<file path="src/rtl/sdram_arb.sv">
// sdram_arb: two-port round-robin arbiter with an auto-refresh scheduler in
// front of a single SDRAM controller channel. Port 0 serves cartridge
// CPU/PPU fetches and port 1 serves the QSPI loader. Refresh ticks are
// counted in `pending` and may be postponed up to MAX_POSTPONE ticks.
module sdram_arb #(
  parameter int ADDR_W           = 22,
  parameter int REFRESH_INTERVAL = 780,
  parameter int MAX_POSTPONE     = 8
) (
  input  logic              clk,
  input  logic              rst_n,
  input  logic              init_done,
  input  logic              r0_req,
  input  logic              r0_we,
  input  logic [ADDR_W-1:0] r0_addr,
  input  logic [15:0]       r0_wdata,
  output logic              r0_ack,
  input  logic              r1_req,
  input  logic              r1_we,
  input  logic [ADDR_W-1:0] r1_addr,
  input  logic [15:0]       r1_wdata,
  output logic              r1_ack,
  output logic [15:0]       rdata,
  output logic              m_req,
  output logic              m_we,
  output logic [ADDR_W-1:0] m_addr,
  output logic [15:0]       m_wdata,
  input  logic              m_ack,
  input  logic [15:0]       m_rdata,
  output logic              refresh_req,
  input  logic              refresh_done,
  output logic              overrun
);

  localparam int CNT_W  = $clog2(REFRESH_INTERVAL);
  localparam int PEND_W = $clog2(MAX_POSTPONE + 1);
  localparam logic [CNT_W-1:0]  CNT_LAST = CNT_W'(REFRESH_INTERVAL - 1);
  localparam logic [PEND_W-1:0] PEND_MAX = PEND_W'(MAX_POSTPONE);

  localparam logic [2:0] S_IDLE    = 3'd0;
  localparam logic [2:0] S_GRANT0  = 3'd1;
  localparam logic [2:0] S_GRANT1  = 3'd2;
  localparam logic [2:0] S_REFRESH = 3'd3;
  localparam logic [2:0] S_DONE    = 3'd4;

  logic [2:0]        state;
  logic [CNT_W-1:0]  cnt;
  logic [PEND_W-1:0] pending;
  logic              last;
  logic              tick;
  logic              rf_done;

  // A tick is the wrap of the interval counter; refresh_done only counts
  // while a refresh is actually outstanding.
  assign tick    = init_done && (cnt == CNT_LAST);
  assign rf_done = (state == S_REFRESH) && refresh_done;

  // Refresh interval counter, frozen at 0 until the SDRAM is initialised.
  always_ff @(posedge clk or negedge rst_n) begin
    if (!rst_n)          cnt <= '0;
    else if (!init_done) cnt <= '0;
    else if (tick)       cnt <= '0;
    else                 cnt <= cnt + 1'b1;
  end

  // Outstanding refresh bookkeeping; a tick lost at saturation is sticky.
  always_ff @(posedge clk or negedge rst_n) begin
    if (!rst_n) begin
      pending <= '0;
      overrun <= 1'b0;
    end else if (tick && !rf_done) begin
      if (pending == PEND_MAX) overrun <= 1'b1;
      else                     pending <= pending + 1'b1;
    end else if (!tick && rf_done && (pending != '0)) begin
      pending <= pending - 1'b1;
    end
  end

  // Arbitration FSM and registered controller/requester outputs.
  always_ff @(posedge clk or negedge rst_n) begin
    if (!rst_n) begin
      state       <= S_IDLE;
      last        <= 1'b1;
      m_req       <= 1'b0;
      m_we        <= 1'b0;
      m_addr      <= '0;
      m_wdata     <= '0;
      r0_ack      <= 1'b0;
      r1_ack      <= 1'b0;
      rdata       <= '0;
      refresh_req <= 1'b0;
    end else begin
      case (state)
        S_IDLE: begin
          if (init_done) begin
            if (pending == PEND_MAX) begin
              // Postponement budget exhausted: refresh beats traffic.
              state       <= S_REFRESH;
              refresh_req <= 1'b1;
            end else if (r0_req && (!r1_req || last)) begin
              state   <= S_GRANT0;
              m_req   <= 1'b1;
              m_we    <= r0_we;
              m_addr  <= r0_addr;
              m_wdata <= r0_wdata;
              last    <= 1'b0;
            end else if (r1_req) begin
              state   <= S_GRANT1;
              m_req   <= 1'b1;
              m_we    <= r1_we;
              m_addr  <= r1_addr;
              m_wdata <= r1_wdata;
              last    <= 1'b1;
            end else if (pending != '0) begin
              state       <= S_REFRESH;
              refresh_req <= 1'b1;
            end
          end
        end
        S_GRANT0: begin
          if (m_ack) begin
            m_req  <= 1'b0;
            r0_ack <= 1'b1;
            rdata  <= m_rdata;
            state  <= S_DONE;
          end
        end
        S_GRANT1: begin
          if (m_ack) begin
            m_req  <= 1'b0;
            r1_ack <= 1'b1;
            rdata  <= m_rdata;
            state  <= S_DONE;
          end
        end
        S_REFRESH: begin
          if (refresh_done) begin
            refresh_req <= 1'b0;
            state       <= S_IDLE;
          end
        end
        S_DONE: begin
          // Requests are ignored here so a requester dropping req at this
          // edge is not granted a second time.
          r0_ack <= 1'b0;
          r1_ack <= 1'b0;
          state  <= S_IDLE;
        end
        default: state <= S_IDLE;
      endcase
    end
  end

endmodule

</file>
<file path="config.mk">
export PLATFORM = asap7
export DESIGN_NAME = sdram_arb
export DESIGN_NICKNAME = d
export VERILOG_FILES = /design/src/rtl/sdram_arb.sv
export SDC_FILE = /design/constraint.sdc
export NUM_CORES = 1
export LEC_CHECK = 0
export BUFFER_PORTS_ARGS = -buffer_cell BUFx2_ASAP7_75t_R
export CORE_UTILIZATION = 56
export CORNER = BC
export CTS_CLUSTER_DIAMETER = 50
export DETAILED_ROUTE_END_ITERATION = 6
export GPL_ROUTABILITY_DRIVEN = 0
export MAX_ROUTING_LAYER = M5
export PLACE_DENSITY = 0.87
export RECOVER_POWER = 25
export SLEW_MARGIN = 10
export SYNTH_ARGS = -nofsm -noshare
export SYNTH_HDL_FRONTEND = slang
export SYNTH_SLANG_ARGS = --single-unit
</file>
<file path="constraint.sdc">
# times in ps, capacitances in fF
create_clock -name clk -period 350 [get_ports clk]
set_input_delay 52.5 -clock clk [delete_from_list [all_inputs] [get_ports clk]]
set_output_delay 52.5 -clock clk [all_outputs]
set_load 0.5 [all_outputs]
</file>
==> impl_metrics.py, run 1 <==
metrics = {
    "outcome": {
        "status": "complete, no violations",
    },
    "drt": {
        "routed_wirelength_um": 1245,
        "drt_iter0_markers": 118,
        "via_per_inst": 6.035,
        "drc_errors": 0,
        "detail_route.first_pass.iterations": 4,
        "via_count": 4623,
        "final_antenna_net_count": 0,
        "wire_per_inst_um": 1.625,
    },
    "sta": {
        "worst_slew_pin_slew_ps": 156.5,
        "max_freq_mhz": 3821,
        "maxSlewHeadroom_pct": 51.11,
        "rsz0062_at_grt": "false",
        "fin_skew_ps": 4.236,
        "hold_viol": 0,
        "slew_violations": 0,
        "period_share_pct": 74.77,
        "finalSetupTns_ps": 0,
        "min_period_ps": 261.7,
        "setup_viol_count_final": 0,
    },
    "finish": {
        "final_cells": 766,
        "final_util_pct": 74.11,
        "layout-drive-gt1-share_pct": 40.87,
        "antennaDiodeCount": 0,
        "areaGrowthSynthToFinish_pct": 28.55,
        "fin_area_um2": 79.24,
        "fin_nets": 787,
    },
    "pwr": {
        "p_switching_uw": 561.9,
        "p_total_uw": 1628,
        "p_comb_share_pct": 46.5,
        "swShare_pct": 34.52,
        "p_clk_share_pct": 12.9,
        "ir_worst_vdd_uv": 7677,
        "power_frac_seq_pct": 40.5,
        "power.density_nw_per_um2": 20540,
        "p_int_uw": 1066,
        "p_leak_uw": 0.03931,
    },
    "clock_network": {
        "clockBufferDepth": 2,
        "clock_sinks": 78,
        "holdBufCountCts": 0,
        "cts_repair_resize_count": 0,
        "root_buffer": "BUFx2",
        "cts_tree": "built",
        "clk_pin_slew_worst_paths_ps": 27,
        "clkLatencyLatePin_ps": 47,
        "postCtsSetupBuffers": 0,
        "cts_buffers": 9,
        "cts.htree.levels": 3,
    },
    "die": {
        "dieArea_um2": 156.0,
        "ios": 161,
        "core-area_um2": 106.9,
        "die_w_um": 12.49,
        "die_y_um": 12.49,
        "initial_utilization_pct": 57.65,
        "num_rows": 38,
    },
    "place": {
        "placed_cells": 750,
        "dpl_cell_area_um2": 77.62,
        "dp_hpwl_um": 994.8,
        "place.port_buffers": 160,
    },
    "setup_path": {
        "critical_path.top_delay_family": "simple AND/OR/NAND/NOR gates",
        "rrSetupSlack_ps": 88,
        "worstPathRequired_ps": 384,
        "critPathSlowestCell": "DFFASRHQNx1",
        "start_kind": "register",
        "worstReg2RegStart": "state[2]$_DFFE_PN0P_",
        "path_buf_inv": 3,
        "startpoint": "state[2]$_DFFE_PN0P_",
        "crit_top_cell": "INVx1",
        "cpPeakStageDelay_ps": 60,
        "critPathKind": "register to register",
        "crit_chain": "INVx1 > OR4x1 > AND3x1 > INVx1 > FAx1 > INVx1 > AO21x1 > AO22x1 > XOR2x2",
        "worstPathArrival_ps": 296,
        "worstPathMaxFanout": 8,
        "worstSetupEndpointType": "register",
    },
    "synth": {
        "synth_cells": 457,
        "ys_ff_latch": 78,
        "synthArstFlopShare_pct": 100.0,
        "ys.warnings.count": 1,
        "syn_avg_cell_area_um2": 0.1349,
        "ys_types": 30,
        "synth_flop_cell": "DFFASRHQNx1",
        "ys_seq_area_share_pct": 47.97,
        "netlist_area_um2": 61.64,
    },
    "min_path": {
        "hp-class": "primary input to register",
        "hold_start": "m_rdata[1]",
    },
    "global_routing": {
        "grt_first_pass_wirelength_um": 1991,
        "grt-busiest-layer": "M2",
        "grt_use_m2_pct": 21.29,
        "grt-ovfl-total": 0,
        "grt_max_degree": 82,
        "grt_use_total_pct": 12.86,
        "grt_pass1_vias": 4607,
        "grtUsagem4_pct": 3.874,
        "use_m3_pct": 19.34,
    },
    "run": {
        "drv_cap": 0,
    },
}
layer usage:
| layer | share of wire, % | routed length [um] |
|---|---|---|
| M3 | 45 | 564 |
| M5 | 6.8 | 85 |
| M6 | 0 | 0 |
| M4 | 14 | 177 |
| M7 | 0 | 0 |
| M2 | 33 | 417 |
power groups by stage:
stage,combinational [uW],clock [uW],sequential (uW)
after global routing,797,223,670
after global placement,745,0,666
after detailed placement,756,0,670
final,758,210,660
after floorplan,565,0,647
after CTS,760,212,660
through the flow:
stage / hold slack, ps / setup slack, ps
2_1_floorplan: 26.71 / 105.9
3_3_place_gp: 39.34 / 97.89
3_5_place_dp: 40.85 / 93.73
4_1_cts: 12.94 / 89.76
5_1_grt: 9.964 / 82.65
6_report: 14.59 / 88.30
cell usage in the layout (no fill, tap or decap):
cell | synthesis | layout
BUFx2 | 20 | 171
DFFASRHQNx1 | 78 | 78
TIEHIx1 | 1 | 78
INVx1 | 76 | 76
AO21x1 | 60 | 60
NAND2x1 | 51 | 51
OA21x2 | 44 | 44
AND2x2 | 42 | 42
NOR2x1 | 18 | 18
AND3x1 | 14 | 14
OR3x1 | 7 | 7
OAI21x1 | 6 | 6
XOR2x2 | 6 | 6
AND4x1 | 4 | 4
NAND3x1 | 5 | 4
OR2x2 | 3 | 3
AOI21x1 | 3 | 3
BUFx8 | 0 | 3
BUFx3 | 5 | 3
OR4x1 | 2 | 2
AO22x1 | 2 | 2
INVx3 | 0 | 2
BUFx6f | 1 | 2
NOR3x1 | 1 | 1
AND5x2 | 1 | 1
OR5x1 | 1 | 1
AND2x4 | 1 | 1
NAND3x2 | 0 | 1
AO32x1 | 1 | 1
AND5x1 | 1 | 1
OA211x2 | 1 | 1
XNOR2x2 | 1 | 1
FAx1 | 1 | 1
BUFx12 | 0 | 1
cell families after synthesis:
kind of cell    synth area share [%]
xor+xnor                       1.821
simple gates                   22.80
fa+ha+maj                     0.3311
other cells                  0.07096
flops                          47.97
buf+inv                        8.704
compound gates                 18.31
Yosys cell counts (2+ instances only):
cell type    count  area (um2)
AOI21x1          3      0.3499
BUFx3            5      0.4374
NOR2x1          18       1.575
NAND3x1          5      0.8019
OAI21x1          6      0.6998
DFFASRHQNx1     78       29.57
INVx1           76       3.324
AND2x2          42       3.674
OR2x2            3      0.2624
OA21x2          44       4.491
AO21x1          60       5.249
AND3x1          14       1.225
AO22x1           2      0.2624
NAND2x1         51       4.461
OR4x1            2      0.2041
OR3x1            7      0.6124
AND4x1           4      0.4082
BUFx2           20       1.458
XOR2x2           6      0.9623
cell type report:
cell class | instances | area [um2]
Multi-Input combinational cell | 276 | 26.80
Clock inverter | 2 | 0.1458
Clock buffer | 14 | 1.487
Tap cell | 76 | 2.216
Timing Repair Buffer | 166 | 12.29
Fill cell | 591 | 27.69
Sequential cell | 78 | 29.57
Tie cell | 78 | 3.412
Inverter | 76 | 3.324
final timing paths:
kind	endpoint	depth (start not counted)
worst max-delay path	pending[2]$_DFFE_PN0P_	9
worst min-delay path	rdata[1]$_DFFE_PN0P_	2
worst max register to register	pending[2]$_DFFE_PN0P_	9
worst min register to register	m_req$_DFFE_PN0P_	1
max in group asynchronous	rdata[14]$_DFFE_PN0P_	2
min in group asynchronous	m_wdata[1]$_DFFE_PN0P_	1
state kept, by name, indices dropped and copies added (netlist names):
| register | flops |
|---|---|
| refresh_req | 1 |
| rdata | 16 |
| overrun | 1 |
| r1_ack | 1 |
| m_addr | 22 |
| last | 1 |
| m_req | 1 |
| m_we | 1 |
| pending | 4 |
| cnt | 10 |
| state | 3 |
| r0_ack | 1 |
| m_wdata | 16 |
No activity file was read; power rests on OpenSTA's default activity.
==> run 2, diff against run 1 <==
CORE_UTILIZATION = 52   (was 56)
PLACE_DENSITY = 0.82   (was 0.87)
clock period = 250 ps   (was 350 ps; I/O delays follow)
==> run 2 against run 1 <==
Setup slack got worse by 68 ps. Total power rose by 42%. Sequential share of layout area is 0.63 points lower. Via count grew 1.5%. First-iteration DRC count fell by 12%. Combinational power grew 45%. Utilization down 5.4 points. Design area grew 1.7%. Register-to-register slack got worse by 68 ps. Count of clock-buffer cells in the layout grew 1. Non-clock buffer count up 14.
==> impl_metrics.py, run 2 (same netlist as run 1, synthesis figures left out) <==
metrics = {
    "setup_path": {
        "start_kind": "register",
        "worstPathMaxFanout": 4,
        "rrSetupSlack_ps": 20,
        "r2r-end": "pending[2]$_DFFE_PN0P_",
        "worstSetupEndpointType": "register",
        "reg2reg_depth": 9,
        "worstReg2RegStart": "cnt[3]$_DFF_PN0_",
        "worstPathRequired_ps": 283,
        "worstPathArrival_ps": 263,
        "critPathKind": "register to register",
    },
    "clock_network": {
        "root_buffer": "BUFx4",
        "cts_buffers": 9,
        "clock_sinks": 78,
        "cts_tree": "built",
        "cts.htree.levels": 3,
        "clockBufferDepth": 2,
        "cts_repair_resize_count": 0,
        "clkLatencyLatePin_ps": 46,
        "clk_pin_slew_worst_paths_ps": 18,
    },
    "finish": {
        "fillers": 653,
        "layout-drive-gt1-share_pct": 41.96,
        "fin_area_um2": 80.60,
        "antennaDiodeCount": 0,
        "ff_latch_area_um2": 29.57,
        "mostFrequentLayoutCell": "BUFx2",
        "multi_input_area_um2": 26.80,
        "areaGrowthSynthToFinish_pct": 30.75,
        "layout_common_cells": "BUFx2 (169), DFFASRHQNx1 (78), TIEHIx1 (78), INVx1 (76), AO21x1 (60)",
        "final_util_pct": 68.76,
        "top_regs": "m_addr: 22 flops, m_wdata: 16 flops, rdata: 16 flops",
        "top_register": "m_addr",
        "largest_reg_flops": 22,
        "fin_nets": 801,
    },
    "die": {
        "initial_utilization_pct": 52.59,
        "dieArea_um2": 166.1,
        "die_w_um": 12.89,
        "num_rows": 40,
        "core-area_um2": 117.2,
        "die_y_um": 12.89,
        "ios": 161,
    },
    "pwr": {
        "ir_worst_vdd_uv": 12460,
        "p_clk_share_pct": 13.5,
        "swShare_pct": 33.84,
        "p_switching_uw": 783.8,
        "power.density_nw_per_um2": 28740,
        "p_leak_uw": 0.04059,
        "power_frac_seq_pct": 39.2,
        "p_comb_share_pct": 47.3,
        "p_total_uw": 2316,
        "p_int_uw": 1532,
    },
    "drt": {
        "final_antenna_net_count": 0,
        "via_count": 4692,
        "routed_wirelength_um": 1285,
        "drc_errors": 0,
        "detail_route.first_pass.iterations": 4,
        "wire_per_inst_um": 1.641,
        "via_per_inst": 5.992,
        "drt_iter0_markers": 104,
    },
    "sta": {
        "hold_viol": 0,
        "setup_viol_count_final": 0,
        "min_period_ps": 229.8,
        "fin_skew_ps": 2.786,
        "finalSetupTns_ps": 0,
        "fin_ws_ps": 20.18,
        "rsz0062_at_grt": "false",
        "maxSlewHeadroom_pct": 62.23,
        "period_share_pct": 91.93,
        "worst_slew_pin_slew_ps": 120.9,
        "max_freq_mhz": 4351,
        "slew_violations": 0,
    },
    "global_routing": {
        "grt_pass1_vias": 4575,
        "grt_first_pass_wirelength_um": 2083,
        "grt-ovfl-total": 0,
        "grt_max_degree": 36,
        "grt_use_total_pct": 12.48,
    },
    "min_path": {
        "holdPathEnd": "rdata[14]$_DFFE_PN0P_",
        "hold_start": "m_rdata[14]",
        "hp-class": "primary input to register",
        "hold_path_depth": 2,
    },
    "run": {
        "drv_cap": 0,
    },
    "place": {
        "place.port_buffers": 160,
        "pre_cts_ws_ps": 23.88,
        "dpl_cell_area_um2": 78.62,
        "dp_hpwl_um": 1021,
    },
    "outcome": {
        "status": "complete, no violations",
    },
}
-- run 2: cell count changes in the layout (fill, tap and decap cells not counted), sizes merged --
cell,before,now
BUF,180,195
INV,78,76
-- run 2: layout make-up --
class	instances	area share, %
clock buffer	15	2.135
inverter	76	4.124
multi-input combinational	276	33.25
sequential	78	36.69
tap	80	2.894
tie	78	4.233
timing repair buffer	180	16.68
-- run 2: how the worst max path moves through the flow --
stage                         start                     end  slack [ps]  depth (start not counted)
2_1_floorplan  state[2]$_DFFE_PN0P_  pending[2]$_DFFE_PN0P_           6                         10
3_3_place_gp       cnt[3]$_DFF_PN0_  pending[2]$_DFFE_PN0P_          28                          9
3_5_place_dp       cnt[3]$_DFF_PN0_  pending[2]$_DFFE_PN0P_          24                          9
4_1_cts            cnt[3]$_DFF_PN0_  pending[2]$_DFFE_PN0P_          20                          9
5_1_grt            cnt[3]$_DFF_PN0_  pending[2]$_DFFE_PN0P_          14                          9
6_report           cnt[3]$_DFF_PN0_  pending[2]$_DFFE_PN0P_          20                          9
-- run 2: power groups by stage --
stage	Sequential [uW]	Combinational [uW]	Clock (uW)
final	908	1100	313
after global routing	922	1150	329
after CTS	909	1100	316
after detailed placement	919	1100	0
after global placement	916	1080	0
after floorplan	906	791	0
-- run 2: per-stage QoR --
| stage | instances | hold slack [ps] |
|---|---|---|
| after global routing | 783 | 0.04288 |
| after floorplan | 534 | 11.71 |
| after detailed placement | 764 | 39.40 |
| after CTS | 780 | 1.076 |
| after global placement | 764 | 39.93 |
| final | 783 | 1.738 |
-- run 2: timing repair --
action,4_1_cts,5_1_grt
setup buffers,0,0
hold endpoints to repair,1,3
hold buffers,1,3
-- run 2: worst max-delay path: stages (launching register included) --
cell and delay (ps):
DFFASRHQNx1 54, NOR3x1 16, AND4x1 24, AND3x1 18, INVx1 11, FAx1 17, INVx1 14, AO21x1 17
AO22x1 20, XOR2x2 24
-- run 2: per-layer routing --
layer | GRT usage [%] | wire [um] | up-vias
M6 | - | 0 | 0
M2 | 21.53 | 461 | 2449
M3 | 18.11 | 588 | 310
M5 | 4.146 | 79 | 0
M4 | 3.529 | 156 | 89
M7 | - | 0 | -
M1 | - | - | 1844
==> run 3, diff against run 2 <==
MAX_ROUTING_LAYER = unset   (was M5)
==> run 3 against run 2 <==
Routed wire length grew 1.2%. Critical path type unchanged. Largest cell class unchanged. Register-to-register slack is essentially flat. Fmax shrank 0.39%. Critical path depth is the same. Total power grew 1.5%. Setup slack lost 0.89 ps.
==> impl_metrics.py, run 3 (same netlist as run 1, synthesis figures left out) <==
metrics = {
    "setup_path": {
        "worstPathArrival_ps": 264,
        "path_depth": 9,
        "worstSetupEndpointType": "register",
        "cpPeakStageDelay_ps": 54,
        "critPathKind": "register to register",
        "critical_path.top_delay_family": "simple AND/OR/NAND/NOR gates",
        "reg2reg_depth": 9,
        "worstPathRequired_ps": 284,
        "crit_chain": "NOR3x1 > AND4x1 > AND3x1 > INVx1 > FAx1 > INVx1 > AO21x1 > AO22x1 > XOR2x2",
        "start_kind": "register",
        "path_buf_inv": 2,
        "critPathSlowestCell": "DFFASRHQNx1",
        "crit_top_cell": "INVx1",
        "worstPathMaxFanout": 4,
    },
    "sta": {
        "hold_viol": 0,
        "setup_viol_count_final": 0,
        "max_freq_mhz": 4335,
        "min_period_ps": 230.7,
        "finalSetupTns_ps": 0,
        "slew_violations": 0,
        "maxSlewHeadroom_pct": 66.60,
        "period_share_pct": 92.28,
        "worst_slew_pin_slew_ps": 106.9,
        "fin_skew_ps": 2.562,
        "rsz0062_at_grt": "false",
    },
    "finish": {
        "layout_common_cells": "BUFx2 (172), DFFASRHQNx1 (78), TIEHIx1 (78), INVx1 (76), AO21x1 (60)",
        "antennaDiodeCount": 0,
        "multi_input_area_um2": 26.80,
        "top_regs": "m_addr: 22 flops, m_wdata: 16 flops, rdata: 16 flops",
        "ff_latch_area_um2": 29.57,
        "top_register": "m_addr",
        "fillers": 636,
        "fin_nets": 808,
        "final_util_pct": 69.48,
        "layout-drive-gt1-share_pct": 42.62,
        "largest_reg_flops": 22,
        "areaGrowthSynthToFinish_pct": 32.12,
        "mostFrequentLayoutCell": "BUFx2",
    },
    "drt": {
        "drc_errors": 0,
        "final_antenna_net_count": 0,
        "wl_m3_um": 595,
        "via_per_inst": 6.034,
        "via_count": 4773,
        "drt-m2-wl_um": 457,
        "detail_route.first_pass.iterations": 4,
        "drt_iter0_markers": 113,
        "route.m4.wl_um": 167,
        "wire_per_inst_um": 1.643,
        "routed_wirelength_um": 1300,
    },
    "die": {
        "die_y_um": 12.89,
        "dieArea_um2": 166.1,
        "die_w_um": 12.89,
        "num_rows": 40,
        "ios": 161,
        "initial_utilization_pct": 52.59,
        "core-area_um2": 117.2,
    },
    "clock_network": {
        "root_buffer": "BUFx4",
        "postCtsSetupBuffers": 0,
        "cts_tree": "built",
        "clkLatencyLatePin_ps": 47,
        "clk_pin_slew_worst_paths_ps": 18,
        "clock_sinks": 78,
        "cts_repair_resize_count": 0,
        "clockBufferDepth": 2,
        "cts.htree.levels": 3,
        "cts_buffers": 9,
    },
    "pwr": {
        "power.density_nw_per_um2": 28860,
        "p_leak_uw": 0.04137,
        "ir_worst_vdd_uv": 13920,
    },
    "place": {
        "place.port_buffers": 160,
        "dp_hpwl_um": 1011,
    },
    "global_routing": {
        "grt-ovfl-total": 0,
        "grt_first_pass_wirelength_um": 2078,
        "grt_max_degree": 35,
        "grt_pass1_vias": 4684,
        "grt_use_total_pct": 9.473,
    },
    "outcome": {
        "status": "complete, no violations",
    },
    "min_path": {
        "hp-class": "primary input to register",
        "hold_path_depth": 2,
    },
    "run": {
        "drv_cap": 0,
    },
}
-- run 3: changes by cell type in the layout (fill, tap and decap cells not counted), sizes merged --
| cell | delta |
|---|---|
| INV | +4 |
| BUF | +4 |
-- run 3: area by class of cell --
cell class	instances	area share, %
clock buffers	12	1.987
multi-input cells	276	32.90
inverters	76	4.082
tie cells	78	4.189
clock inverters	4	0.3759
repair buffers	187	17.29
flip-flops and latches	78	36.30
well taps	80	2.864
-- run 3: report_power, final --
group | switching (uW) | internal [uW]
logic | 482 | 620
registers | 154 | 754
clock network | 166 | 175
total | 802 | 1550
-- run 3: what timing repair did --
| item | CTS | global route |
|---|---|---|
| endpoints found under the hold margin | 5 | 8 |
| setup endpoints to repair | 0 | 0 |
| hold buffers | 3 | 8 |
-- run 3: routing by layer --
metal,up-vias,track usage [%]
M7,-,0
M6,0,0
M5,2,4.296
M4,90,3.771
M3,326,17.69
M2,2497,21.25
M1,1858,-
-- run 3: stage by stage --
step	power (uW)	std cells	hold slack, ps	cell area (um2)	setup WS, ps
after floorplan	1697	534	11.71	65.01	5.933
after global placement	2001	764	39.70	78.79	27.69
after detailed placement	2021	764	39.37	78.79	24.12
after CTS	2358	783	0.03231	80.93	20.45
after global routing	2443	791	0.3444	81.44	13.71
final	2351	791	2.181	81.44	19.29
-- run 3: final timing paths --
check	start	to	slack (ps)
worst max-delay path	cnt[3]$_DFF_PN0_	pending[2]$_DFFE_PN0P_	19
worst min-delay path	m_rdata[8]	rdata[8]$_DFFE_PN0P_	2
worst max register to register	cnt[3]$_DFF_PN0_	pending[2]$_DFFE_PN0P_	19
worst min register to register	overrun$_DFFE_PN0P_	overrun$_DFFE_PN0P_	40
max in group asynchronous	rst_n	m_addr[1]$_DFFE_PN0P_	149
min in group asynchronous	rst_n	m_addr[14]$_DFFE_PN0P_	9
